<file path="src/rtl/execute_stage_if.sv">
// execute_stage_if: ID/EX inputs, flush/stall handshake and registered EX/MEM outputs of the EX stage
interface execute_stage_if #(
    parameter int DATA_W = 32,
    parameter int REG_AW = 5
);
    logic              IdEx_Valid;
    logic              IdEx_RegWrite;
    logic              IdEx_MemtoReg;
    logic              IdEx_MemRead;
    logic              IdEx_MemWrite;
    logic              IdEx_Branch;
    logic              IdEx_Jump;
    logic              IdEx_AluSrc;
    logic [3:0]        IdEx_AluOp;
    logic [DATA_W-1:0] IdEx_DataRs;
    logic [DATA_W-1:0] IdEx_DataRt;
    logic [DATA_W-1:0] IdEx_Imm;
    logic [DATA_W-1:0] IdEx_PcPlus4;
    logic [REG_AW-1:0] IdEx_AddrRdRt;
    logic              Flush;
    logic              Ex_Stall;
    logic              ExMem_Valid;
    logic              ExMem_RegWrite;
    logic              ExMem_MemtoReg;
    logic              ExMem_MemRead;
    logic              ExMem_MemWrite;
    logic              ExMem_Branch;
    logic              ExMem_Jump;
    logic              ExMem_Zero;
    logic [DATA_W-1:0] ExMem_AluOut;
    logic [DATA_W-1:0] ExMem_DataRt;
    logic [DATA_W-1:0] ExMem_BranchTarget;
    logic [REG_AW-1:0] ExMem_AddrRdRt;

    modport master (
        output IdEx_Valid, IdEx_RegWrite, IdEx_MemtoReg, IdEx_MemRead, IdEx_MemWrite,
               IdEx_Branch, IdEx_Jump, IdEx_AluSrc, IdEx_AluOp, IdEx_DataRs, IdEx_DataRt,
               IdEx_Imm, IdEx_PcPlus4, IdEx_AddrRdRt, Flush,
        input  Ex_Stall, ExMem_Valid, ExMem_RegWrite, ExMem_MemtoReg, ExMem_MemRead,
               ExMem_MemWrite, ExMem_Branch, ExMem_Jump, ExMem_Zero, ExMem_AluOut,
               ExMem_DataRt, ExMem_BranchTarget, ExMem_AddrRdRt
    );

    modport slave (
        input  IdEx_Valid, IdEx_RegWrite, IdEx_MemtoReg, IdEx_MemRead, IdEx_MemWrite,
               IdEx_Branch, IdEx_Jump, IdEx_AluSrc, IdEx_AluOp, IdEx_DataRs, IdEx_DataRt,
               IdEx_Imm, IdEx_PcPlus4, IdEx_AddrRdRt, Flush,
        output Ex_Stall, ExMem_Valid, ExMem_RegWrite, ExMem_MemtoReg, ExMem_MemRead,
               ExMem_MemWrite, ExMem_Branch, ExMem_Jump, ExMem_Zero, ExMem_AluOut,
               ExMem_DataRt, ExMem_BranchTarget, ExMem_AddrRdRt
    );
endinterface

</file>
<file path="src/rtl/execute_stage.sv">
// execute_stage: pipeline EX stage (ALU, zero flag, branch target, EX/MEM bank); EX_MUL_EN builds the iterative multiplier
module execute_stage #(
    parameter int DATA_W = 32,
    parameter int REG_AW = 5
) (
    input logic CLK,
    input logic RST,
    execute_stage_if.slave bus
);
    logic [DATA_W-1:0] a, b, diff, res, out_val;
    logic [REG_AW-1:0] rd;
    logic              fire;

    // Operand selection and single-cycle ALU
    always_comb begin
        a    = bus.IdEx_DataRs;
        b    = bus.IdEx_AluSrc ? bus.IdEx_Imm : bus.IdEx_DataRt;
        diff = a - b;
        rd   = bus.IdEx_AddrRdRt;
        case (bus.IdEx_AluOp)
            4'd0:    res = a + b;
            4'd1:    res = diff;
            4'd2:    res = a & b;
            4'd3:    res = a | b;
            4'd4:    res = a ^ b;
            4'd5:    res = ~(a | b);
            4'd6:    res = {{(DATA_W-1){1'b0}}, $signed(a) < $signed(b)};
            4'd7:    res = a << b[4:0];
            4'd8:    res = a >> b[4:0];
            4'd9:    res = $signed(a) >>> b[4:0];
            default: res = '0;
        endcase
    end

`ifdef EX_MUL_EN
    localparam int CW = $clog2(DATA_W);
    typedef enum logic {IDLE, BUSY} state_t;
    state_t            state;
    logic [CW-1:0]     cnt;
    logic [DATA_W-1:0] ma, mb, acc, prod;
    logic              start, last;

    // Multiplier step, stall and EX/MEM load qualification
    always_comb begin
        prod    = acc + (mb[cnt] ? ma << cnt : '0);
        start   = state == IDLE && bus.IdEx_Valid && bus.IdEx_AluOp == 4'd10 && !bus.Flush;
        last    = state == BUSY && cnt == CW'(DATA_W-1);
        fire    = !bus.Flush && bus.IdEx_Valid && (state == IDLE ? bus.IdEx_AluOp != 4'd10 : last);
        out_val = last ? prod : res;
    end

    assign bus.Ex_Stall = !RST && (start || (state == BUSY && !last && !bus.Flush));

    // Shift-add multiplier FSM; flush abandons the product
    always_ff @(posedge CLK or posedge RST) begin
        if (RST) begin
            state <= IDLE;
            cnt   <= '0;
            ma    <= '0;
            mb    <= '0;
            acc   <= '0;
        end else if (bus.Flush) begin
            state <= IDLE;
            cnt   <= '0;
        end else if (start) begin
            state <= BUSY;
            cnt   <= '0;
            ma    <= a;
            mb    <= b;
            acc   <= '0;
        end else if (state == BUSY) begin
            acc   <= prod;
            cnt   <= last ? '0 : cnt + 1'b1;
            state <= last ? IDLE : BUSY;
        end
    end
`else
    // Without the multiplier every valid, unflushed instruction completes in one cycle
    always_comb begin
        fire    = !bus.Flush && bus.IdEx_Valid;
        out_val = res;
    end

    assign bus.Ex_Stall = 1'b0;
`endif

    // EX/MEM bank: loads the instruction when it fires, otherwise a bubble
    always_ff @(posedge CLK or posedge RST) begin
        if (RST) begin
            bus.ExMem_Valid        <= 1'b0;
            bus.ExMem_RegWrite     <= 1'b0;
            bus.ExMem_MemtoReg     <= 1'b0;
            bus.ExMem_MemRead      <= 1'b0;
            bus.ExMem_MemWrite     <= 1'b0;
            bus.ExMem_Branch       <= 1'b0;
            bus.ExMem_Jump         <= 1'b0;
            bus.ExMem_Zero         <= 1'b0;
            bus.ExMem_AluOut       <= '0;
            bus.ExMem_DataRt       <= '0;
            bus.ExMem_BranchTarget <= '0;
            bus.ExMem_AddrRdRt     <= '0;
        end else begin
            bus.ExMem_Valid        <= fire;
            bus.ExMem_RegWrite     <= fire && bus.IdEx_RegWrite;
            bus.ExMem_MemtoReg     <= fire && bus.IdEx_MemtoReg;
            bus.ExMem_MemRead      <= fire && bus.IdEx_MemRead;
            bus.ExMem_MemWrite     <= fire && bus.IdEx_MemWrite;
            bus.ExMem_Branch       <= fire && bus.IdEx_Branch;
            bus.ExMem_Jump         <= fire && bus.IdEx_Jump;
            bus.ExMem_Zero         <= fire && diff == '0;
            bus.ExMem_AluOut       <= fire ? out_val : '0;
            bus.ExMem_DataRt       <= fire ? bus.IdEx_DataRt : '0;
            bus.ExMem_BranchTarget <= fire ? bus.IdEx_PcPlus4 + (bus.IdEx_Imm << 2) : '0;
            bus.ExMem_AddrRdRt     <= fire ? rd : '0;
        end
    end
endmodule
</file>
<file path="src/flat_wrapper.sv">
// flat-port wrapper written by rule: the top's interface ports become plain ports
module execute_stage_flat 
#(
    parameter int DATA_W = 32,
    parameter int REG_AW = 5
)
  (CLK, RST, bus_IdEx_Valid, bus_IdEx_RegWrite, bus_IdEx_MemtoReg, bus_IdEx_MemRead, bus_IdEx_MemWrite, bus_IdEx_Branch, bus_IdEx_Jump, bus_IdEx_AluSrc, bus_IdEx_AluOp, bus_IdEx_DataRs, bus_IdEx_DataRt, bus_IdEx_Imm, bus_IdEx_PcPlus4, bus_IdEx_AddrRdRt, bus_Flush, bus_Ex_Stall, bus_ExMem_Valid, bus_ExMem_RegWrite, bus_ExMem_MemtoReg, bus_ExMem_MemRead, bus_ExMem_MemWrite, bus_ExMem_Branch, bus_ExMem_Jump, bus_ExMem_Zero, bus_ExMem_AluOut, bus_ExMem_DataRt, bus_ExMem_BranchTarget, bus_ExMem_AddrRdRt);
  execute_stage_if #(.DATA_W(DATA_W), .REG_AW(REG_AW)) bus_i ();
  input logic CLK;
  input logic RST;
  input wire logic [$bits(bus_i.IdEx_Valid)-1:0] bus_IdEx_Valid;
  input wire logic [$bits(bus_i.IdEx_RegWrite)-1:0] bus_IdEx_RegWrite;
  input wire logic [$bits(bus_i.IdEx_MemtoReg)-1:0] bus_IdEx_MemtoReg;
  input wire logic [$bits(bus_i.IdEx_MemRead)-1:0] bus_IdEx_MemRead;
  input wire logic [$bits(bus_i.IdEx_MemWrite)-1:0] bus_IdEx_MemWrite;
  input wire logic [$bits(bus_i.IdEx_Branch)-1:0] bus_IdEx_Branch;
  input wire logic [$bits(bus_i.IdEx_Jump)-1:0] bus_IdEx_Jump;
  input wire logic [$bits(bus_i.IdEx_AluSrc)-1:0] bus_IdEx_AluSrc;
  input wire logic [$bits(bus_i.IdEx_AluOp)-1:0] bus_IdEx_AluOp;
  input wire logic [$bits(bus_i.IdEx_DataRs)-1:0] bus_IdEx_DataRs;
  input wire logic [$bits(bus_i.IdEx_DataRt)-1:0] bus_IdEx_DataRt;
  input wire logic [$bits(bus_i.IdEx_Imm)-1:0] bus_IdEx_Imm;
  input wire logic [$bits(bus_i.IdEx_PcPlus4)-1:0] bus_IdEx_PcPlus4;
  input wire logic [$bits(bus_i.IdEx_AddrRdRt)-1:0] bus_IdEx_AddrRdRt;
  input wire logic [$bits(bus_i.Flush)-1:0] bus_Flush;
  output wire logic [$bits(bus_i.Ex_Stall)-1:0] bus_Ex_Stall;
  output wire logic [$bits(bus_i.ExMem_Valid)-1:0] bus_ExMem_Valid;
  output wire logic [$bits(bus_i.ExMem_RegWrite)-1:0] bus_ExMem_RegWrite;
  output wire logic [$bits(bus_i.ExMem_MemtoReg)-1:0] bus_ExMem_MemtoReg;
  output wire logic [$bits(bus_i.ExMem_MemRead)-1:0] bus_ExMem_MemRead;
  output wire logic [$bits(bus_i.ExMem_MemWrite)-1:0] bus_ExMem_MemWrite;
  output wire logic [$bits(bus_i.ExMem_Branch)-1:0] bus_ExMem_Branch;
  output wire logic [$bits(bus_i.ExMem_Jump)-1:0] bus_ExMem_Jump;
  output wire logic [$bits(bus_i.ExMem_Zero)-1:0] bus_ExMem_Zero;
  output wire logic [$bits(bus_i.ExMem_AluOut)-1:0] bus_ExMem_AluOut;
  output wire logic [$bits(bus_i.ExMem_DataRt)-1:0] bus_ExMem_DataRt;
  output wire logic [$bits(bus_i.ExMem_BranchTarget)-1:0] bus_ExMem_BranchTarget;
  output wire logic [$bits(bus_i.ExMem_AddrRdRt)-1:0] bus_ExMem_AddrRdRt;
  assign bus_i.IdEx_Valid = bus_IdEx_Valid;
  assign bus_i.IdEx_RegWrite = bus_IdEx_RegWrite;
  assign bus_i.IdEx_MemtoReg = bus_IdEx_MemtoReg;
  assign bus_i.IdEx_MemRead = bus_IdEx_MemRead;
  assign bus_i.IdEx_MemWrite = bus_IdEx_MemWrite;
  assign bus_i.IdEx_Branch = bus_IdEx_Branch;
  assign bus_i.IdEx_Jump = bus_IdEx_Jump;
  assign bus_i.IdEx_AluSrc = bus_IdEx_AluSrc;
  assign bus_i.IdEx_AluOp = bus_IdEx_AluOp;
  assign bus_i.IdEx_DataRs = bus_IdEx_DataRs;
  assign bus_i.IdEx_DataRt = bus_IdEx_DataRt;
  assign bus_i.IdEx_Imm = bus_IdEx_Imm;
  assign bus_i.IdEx_PcPlus4 = bus_IdEx_PcPlus4;
  assign bus_i.IdEx_AddrRdRt = bus_IdEx_AddrRdRt;
  assign bus_i.Flush = bus_Flush;
  assign bus_Ex_Stall = bus_i.Ex_Stall;
  assign bus_ExMem_Valid = bus_i.ExMem_Valid;
  assign bus_ExMem_RegWrite = bus_i.ExMem_RegWrite;
  assign bus_ExMem_MemtoReg = bus_i.ExMem_MemtoReg;
  assign bus_ExMem_MemRead = bus_i.ExMem_MemRead;
  assign bus_ExMem_MemWrite = bus_i.ExMem_MemWrite;
  assign bus_ExMem_Branch = bus_i.ExMem_Branch;
  assign bus_ExMem_Jump = bus_i.ExMem_Jump;
  assign bus_ExMem_Zero = bus_i.ExMem_Zero;
  assign bus_ExMem_AluOut = bus_i.ExMem_AluOut;
  assign bus_ExMem_DataRt = bus_i.ExMem_DataRt;
  assign bus_ExMem_BranchTarget = bus_i.ExMem_BranchTarget;
  assign bus_ExMem_AddrRdRt = bus_i.ExMem_AddrRdRt;
  execute_stage #(.DATA_W(DATA_W), .REG_AW(REG_AW)) u_core (.CLK(CLK), .RST(RST), .bus(bus_i));
endmodule
</file>
<file path="config.mk">
export PLATFORM = asap7
export DESIGN_NAME = execute_stage_flat
export DESIGN_NICKNAME = d
export VERILOG_FILES = /design/src/rtl/execute_stage_if.sv /design/src/rtl/execute_stage.sv /design/src/flat_wrapper.sv
export SDC_FILE = /design/constraint.sdc
export NUM_CORES = 1
export LEC_CHECK = 0
export ABC_AREA = 1
export BUFFER_PORTS_ARGS = -buffer_cell BUFx2_ASAP7_75t_R
export CORE_MARGIN = 1
export CORE_UTILIZATION = 60
export CORNER = BC
export DETAILED_ROUTE_END_ITERATION = 6
export PLACE_DENSITY = 0.95
export SETUP_SLACK_MARGIN = 50.0
export SYNTH_ARGS = -nofsm -noshare
export SYNTH_HDL_FRONTEND = slang
export SYNTH_SLANG_ARGS = --single-unit
</file>
<file path="constraint.sdc">
# times in ps, capacitances in fF
create_clock -name CLK -period 490 [get_ports CLK]
set_input_delay 49 -clock CLK [delete_from_list [all_inputs] [get_ports CLK]]
set_output_delay 49 -clock CLK [all_outputs]
set_load 0.5 [all_outputs]
</file>
After elaboration in Yosys (flattened, before gate mapping)
Cells that the tools add are included.
- logic and storage cells: 49
- bits in latches: 0
- input port bits: 148
- output and inout bits: 110
- register bits: 109
- memories kept: 0
- memory bits (read-only): 0
- RAM bits: 0
- equal/unequal tests: 9
- reductions and logical operators: 11
- shift operators: 3
- multiplexer cells: 6
- multiply operators: 0
- order comparisons: 1
- bitwise operators: 4
- divide/modulo/power cells: 0
- $add $sub $neg: 3
- operators with widths (kind ; count):
    $pmux 32 s10 ; 1
    $mux 32 ; 4
    $add 32x32->32 ; 2
    $and 32x32->32 ; 1
    $logic_not 32->1 ; 1
    $lt 32x32->1 ; 1
    $not 32->32 ; 1
    $or 32x32->32 ; 1
    $shl 32x5->32 ; 1
    $shr 32x5->32 ; 1
    $sshr 32x5->32 ; 1
    $sub 32x32->32 ; 1
    $xor 32x32->32 ; 1
    $eq 4x3->1 const B ; 4
    $eq 4x2->1 const B ; 2
    $eq 4x4->1 const B ; 2
    $logic_and 1x1->1 ; 8
    $mux 5 ; 1
    $eq 4x1->1 const B ; 1
    $logic_not 4->1 ; 1
    $logic_not 1->1 ; 1

Depth between registers and ports, before layout
- depth in word-level cells: 5
- mapped depth: 28
- mapped depth without buffers: 26

Worst setup path after synthesis
Ideal clock, no wire load.
- kind: input port to flip-flop
- from: input port bus_IdEx_AluSrc
- to: register, netlist name u_core.bus.ExMem_Zero
- setup time: 5.9 ps
- data required time: 484.1 ps
- path buffers: 4
- data arrival time: 452.8 ps
- stages: 27
- slack: 31.4 ps
- cell sequence: BUFx6f BUFx6f BUFx12f BUFx4f NOR2x1 AO21x1 AND2x2 NOR2x1 NOR2x1 NAND2x1 NOR2x1 AO221x1 AOI221x1 FAx1 NOR2x1 OAI21x1 NOR2x1 NAND2x1 AOI21x1 NAND2x1 NOR3x1 NAND3x1 NOR3x1 NAND3x1 NOR2x1 NAND3x1 NOR2x1
- word-level cells in the longest chain between the ends: 4
- RTL lines (element ; RTL line ; text):
    start: declaration ; flat_wrapper.sv:18 ; input wire logic [$bits(bus_i.IdEx_AluSrc)-1:0] bus_IdEx_AluSrc;
    $mux 32 ; execute_stage.sv:17 ; b = bus.IdEx_AluSrc ? bus.IdEx_Imm : bus.IdEx_DataRt;
    $sub 32x32->32 ; execute_stage.sv:18 ; diff = a - b;
    $logic_not 32->1 ; execute_stage.sv:110 ; bus.ExMem_Zero <= fire && diff == '0;
    $logic_and 1x1->1 ; execute_stage.sv:110 ;
Every way passes these cells.

Worst setup path after layout
- from: input port bus_IdEx_AluSrc
- to: register, netlist name u_core.bus.ExMem_Zero
- word-level cells in the longest chain between the ends: 4
- RTL lines (element ; RTL line):
    $mux 32 ; execute_stage.sv:17
    $sub 32x32->32 ; execute_stage.sv:18
    $logic_not 32->1 ; execute_stage.sv:110
    $logic_and 1x1->1 ; execute_stage.sv:110
Every way passes these cells.

==> run metrics <==
P_leak 161 nW; Clock Path Buffers 2; Hold Startpoint bus_IdEx_PcPlus4[1]; core area 405 um^2; # rows 74; commonest non-fill, non-tap cells in the layout 365 x INVx1, 308 x NOR2x1, 283 x AO21x1, 265 x BUFx2, 236 x NAND2x1; # clock sinks 109; Crit Path Category primary input to flop; fillcell total 1736; M2 Use GR 0.363; max incr delay on CP 31 ps; Routed WL per cell 2.82 um; Final WS setup 53.5 ps; final net count 2869; Final ANT Viol Nets 0; Iteration-0 DRC Markers 712; crit path max fanout 8; pin count of the biggest net entering global routing 65; global-route wire length before repair 11700 um; Overflow after GRT 0; Final Critical Period 437 ps; Yosys warning total 1; global-route M3 utilization 0.383; Placed Cells incl. Taps 2835; CP max stage cell FAx1; IO Pins 258; Clock Pin Slew Worst Setup and Hold Paths 26 ps; Tightest Pin Transition 264 ps; chip width 22.3 um; FMAX 2.29 GHz; status finished clean; Post-Layout Cell Count 2868; Final Setup Violations 0; vias in the first global route 21300; fin util 0.684; setup TNS 0 ps; vias per std cell 8.24; synthesized instance count 2363; most common cell after layout, fill and taps aside INVx1; drt total wl 8080 um; PortBufs 256; htree depth 3; Fin Hold WS 2.54 ps; syn_area_per_cell 0.105 um^2; die height 22.3 um; Peak VDD IR 0.00268 V; Top Usage Layer GRT M3; post-synth cell types 43; Netlist Area Pre-Place 247 um^2; Worst slew margin 0.174; Worst Hold Depth 2; TritonCTS buffer count 9; Setup crit start kind primary input; Vias 23600; Ant. Diodes 0; Area Overhead vs Synth 11.8%; min-delay worst type primary input to flop; post-synth top area cell DFFASRHQNx1; pwr dens 4940 mW/mm^2; CP Capture Type flop; M4 Resource Use GR 0.0989; max_cap viols 0; Multi-input gate area 181 um^2; RSZ-0062 raised after global routing false; hpwl dp 6740 um; Yosys top cell area share 0.167; Worst EP required 537 ps; final hold viol count 0; Data arrival, critical path 484 ps; Worst Hold End u_core.bus.ExMem_BranchTarget[1]$_DFF_PP0_; CTS tree built; Synth Register Bits 109; Clock Tree Root BUFx4; share of layout cells above drive strength 1 0.293; Max Transition Viols Final 0; DRC 0; Die ar. 498 um^2; GPL Wtd Cong 0.720; GRT Util Overall 0.188; Setup WS pre-CTS -1.22 ps; initial cell density of the core 0.612; Area contributors post-synth DFFASRHQNx1 17%, NOR2x1 11%, AO21x1 10%; critical path's most frequent cell NOR2x1; First-pass DRT Iterations 4; share of the yosys chip area belonging to registers 0.167; Seq. cell area 41.3 um^2; Final period util 0.891
==> critical path, delay by kind of cell <==
kind | cells | cell delay (ps)
simple gates | 15 | 193
buf+inv | 7 | 111
compound gates | 6 | 87
fa+ha+maj | 1 | 31
==> report_power, final <==
group	switching [mW]	leakage (nW)	total [mW]	internal [mW]
clock network	0.132	1.41	0.201	0.0689
logic	0.564	148	0.931	0.367
registers	0.00581	11.4	0.236	0.230
total	0.702	161	1.37	0.666
==> sequential cells by signal (all words and copies together) (netlist names) <==
name,cells
u_core.bus.ExMem_Jump,1
u_core.bus.ExMem_Zero,1
u_core.bus.ExMem_MemtoReg,1
u_core.bus.ExMem_BranchTarget,32
u_core.bus.ExMem_MemRead,1
u_core.bus.ExMem_RegWrite,1
u_core.bus.ExMem_Valid,1
u_core.bus.ExMem_Branch,1
u_core.bus.ExMem_AddrRdRt,5
u_core.bus.ExMem_AluOut,32
u_core.bus.ExMem_DataRt,32
u_core.bus.ExMem_MemWrite,1
==> worst max-delay path by stage <==
| stage | start | endpoint | slack (ps) | cells past startpoint |
|---|---|---|---|---|
| after CTS | bus_IdEx_AluSrc | u_core.bus.ExMem_Zero$_DFF_PP0_ | 60 | 28 |
| after detailed placement | bus_IdEx_AluSrc | u_core.bus.ExMem_Zero$_DFF_PP0_ | -1 | 27 |
| final | bus_IdEx_AluSrc | u_core.bus.ExMem_Zero$_DFF_PP0_ | 53 | 29 |
| after global placement | bus_IdEx_AluSrc | u_core.bus.ExMem_Zero$_DFF_PP0_ | 7 | 26 |
| after global routing | bus_IdEx_AluSrc | u_core.bus.ExMem_Zero$_DFF_PP0_ | 48 | 29 |
| after floorplan | bus_IdEx_AluSrc | u_core.bus.ExMem_Zero$_DFF_PP0_ | 50 | 27 |
==> through the flow <==
step                      cell area (um^2)  total power, mW
after global placement                 273             1.12
after detailed placement               273             1.14
after floorplan                        252            0.977
after global routing                   277             1.40
after CTS                              275             1.34
final                                  277             1.37
==> timing repair <==
item                                   CTS  global route
gates cloned                             0             1
pin swaps                                1             4
setup endpoints to repair                1             1
endpoints found under the hold margin    0            10
resized for setup                        0             8
setup buffers                            1             6
hold buffers                             0            10
==> final cells by class <==
class / instances / share of cell area
Tap cell: 148 / 0.0156
Clock buffer: 10 / 0.00416
Timing Repair Buffer: 332 / 0.0926
Inverter: 379 / 0.0608
Sequential cell: 109 / 0.149
Tie cell: 110 / 0.0174
Multi-Input combinational cell: 1775 / 0.656
Clock inverter: 5 / 0.00432
==> routing by layer <==
| metal | wire [um] | share of wire | vias up |
|---|---|---|---|
| M2 | 1920 | 0.24 | 11800 |
| M3 | 3870 | 0.48 | 2915 |
| M6 | 45 | 0.0056 | 2 |
| M7 | 0 | 0 | - |
| M5 | 536 | 0.066 | 34 |
| M4 | 1710 | 0.21 | 576 |
| M1 | - | - | 8277 |
==> cells by family (layout without fill, tap and decap cells) <==
family          Yosys count  in the layout  synth area share
compound gates          808            808             0.354
xor+xnor                 71             71            0.0460
fa+ha+maj                17             17            0.0105
buf+inv                 477            726             0.101
flops                   109            109             0.167
other cells               2            110          0.000353
simple gates            879            879             0.321
==> synth_stat cells <==
cell type	instances
OAI21x1	141
NOR3x1	10
TIELOx1	1
AND3x1	52
INVx2	10
OAI22x1	7
AND2x2	206
BUFx3	3
XNOR2x2	2
OA22x2	1
BUFx2	85
OR3x1	6
TIEHIx1	1
NOR2x1	309
OR2x2	15
OA211x2	16
NAND2x1	239
AO21x1	284
NAND3x1	11
NOR2x2	7
MAJx2	12
XOR2x2	69
AO21x2	1
OR5x1	2
INVx3	1
AO221x1	26
BUFx12f	3
OA21x2	94
AOI21x1	190
OA221x2	1
OR4x1	12
BUFx4f	2
AOI221x1	9
BUFx6f	5
NAND2x2	7
INVx1	368
AND5x1	3
AOI22x1	12
DFFASRHQNx1	109
AO32x1	7
AOI211x1	11
FAx1	5
AO22x1	8
Note: power is estimated with default switching activity, not from simulation.
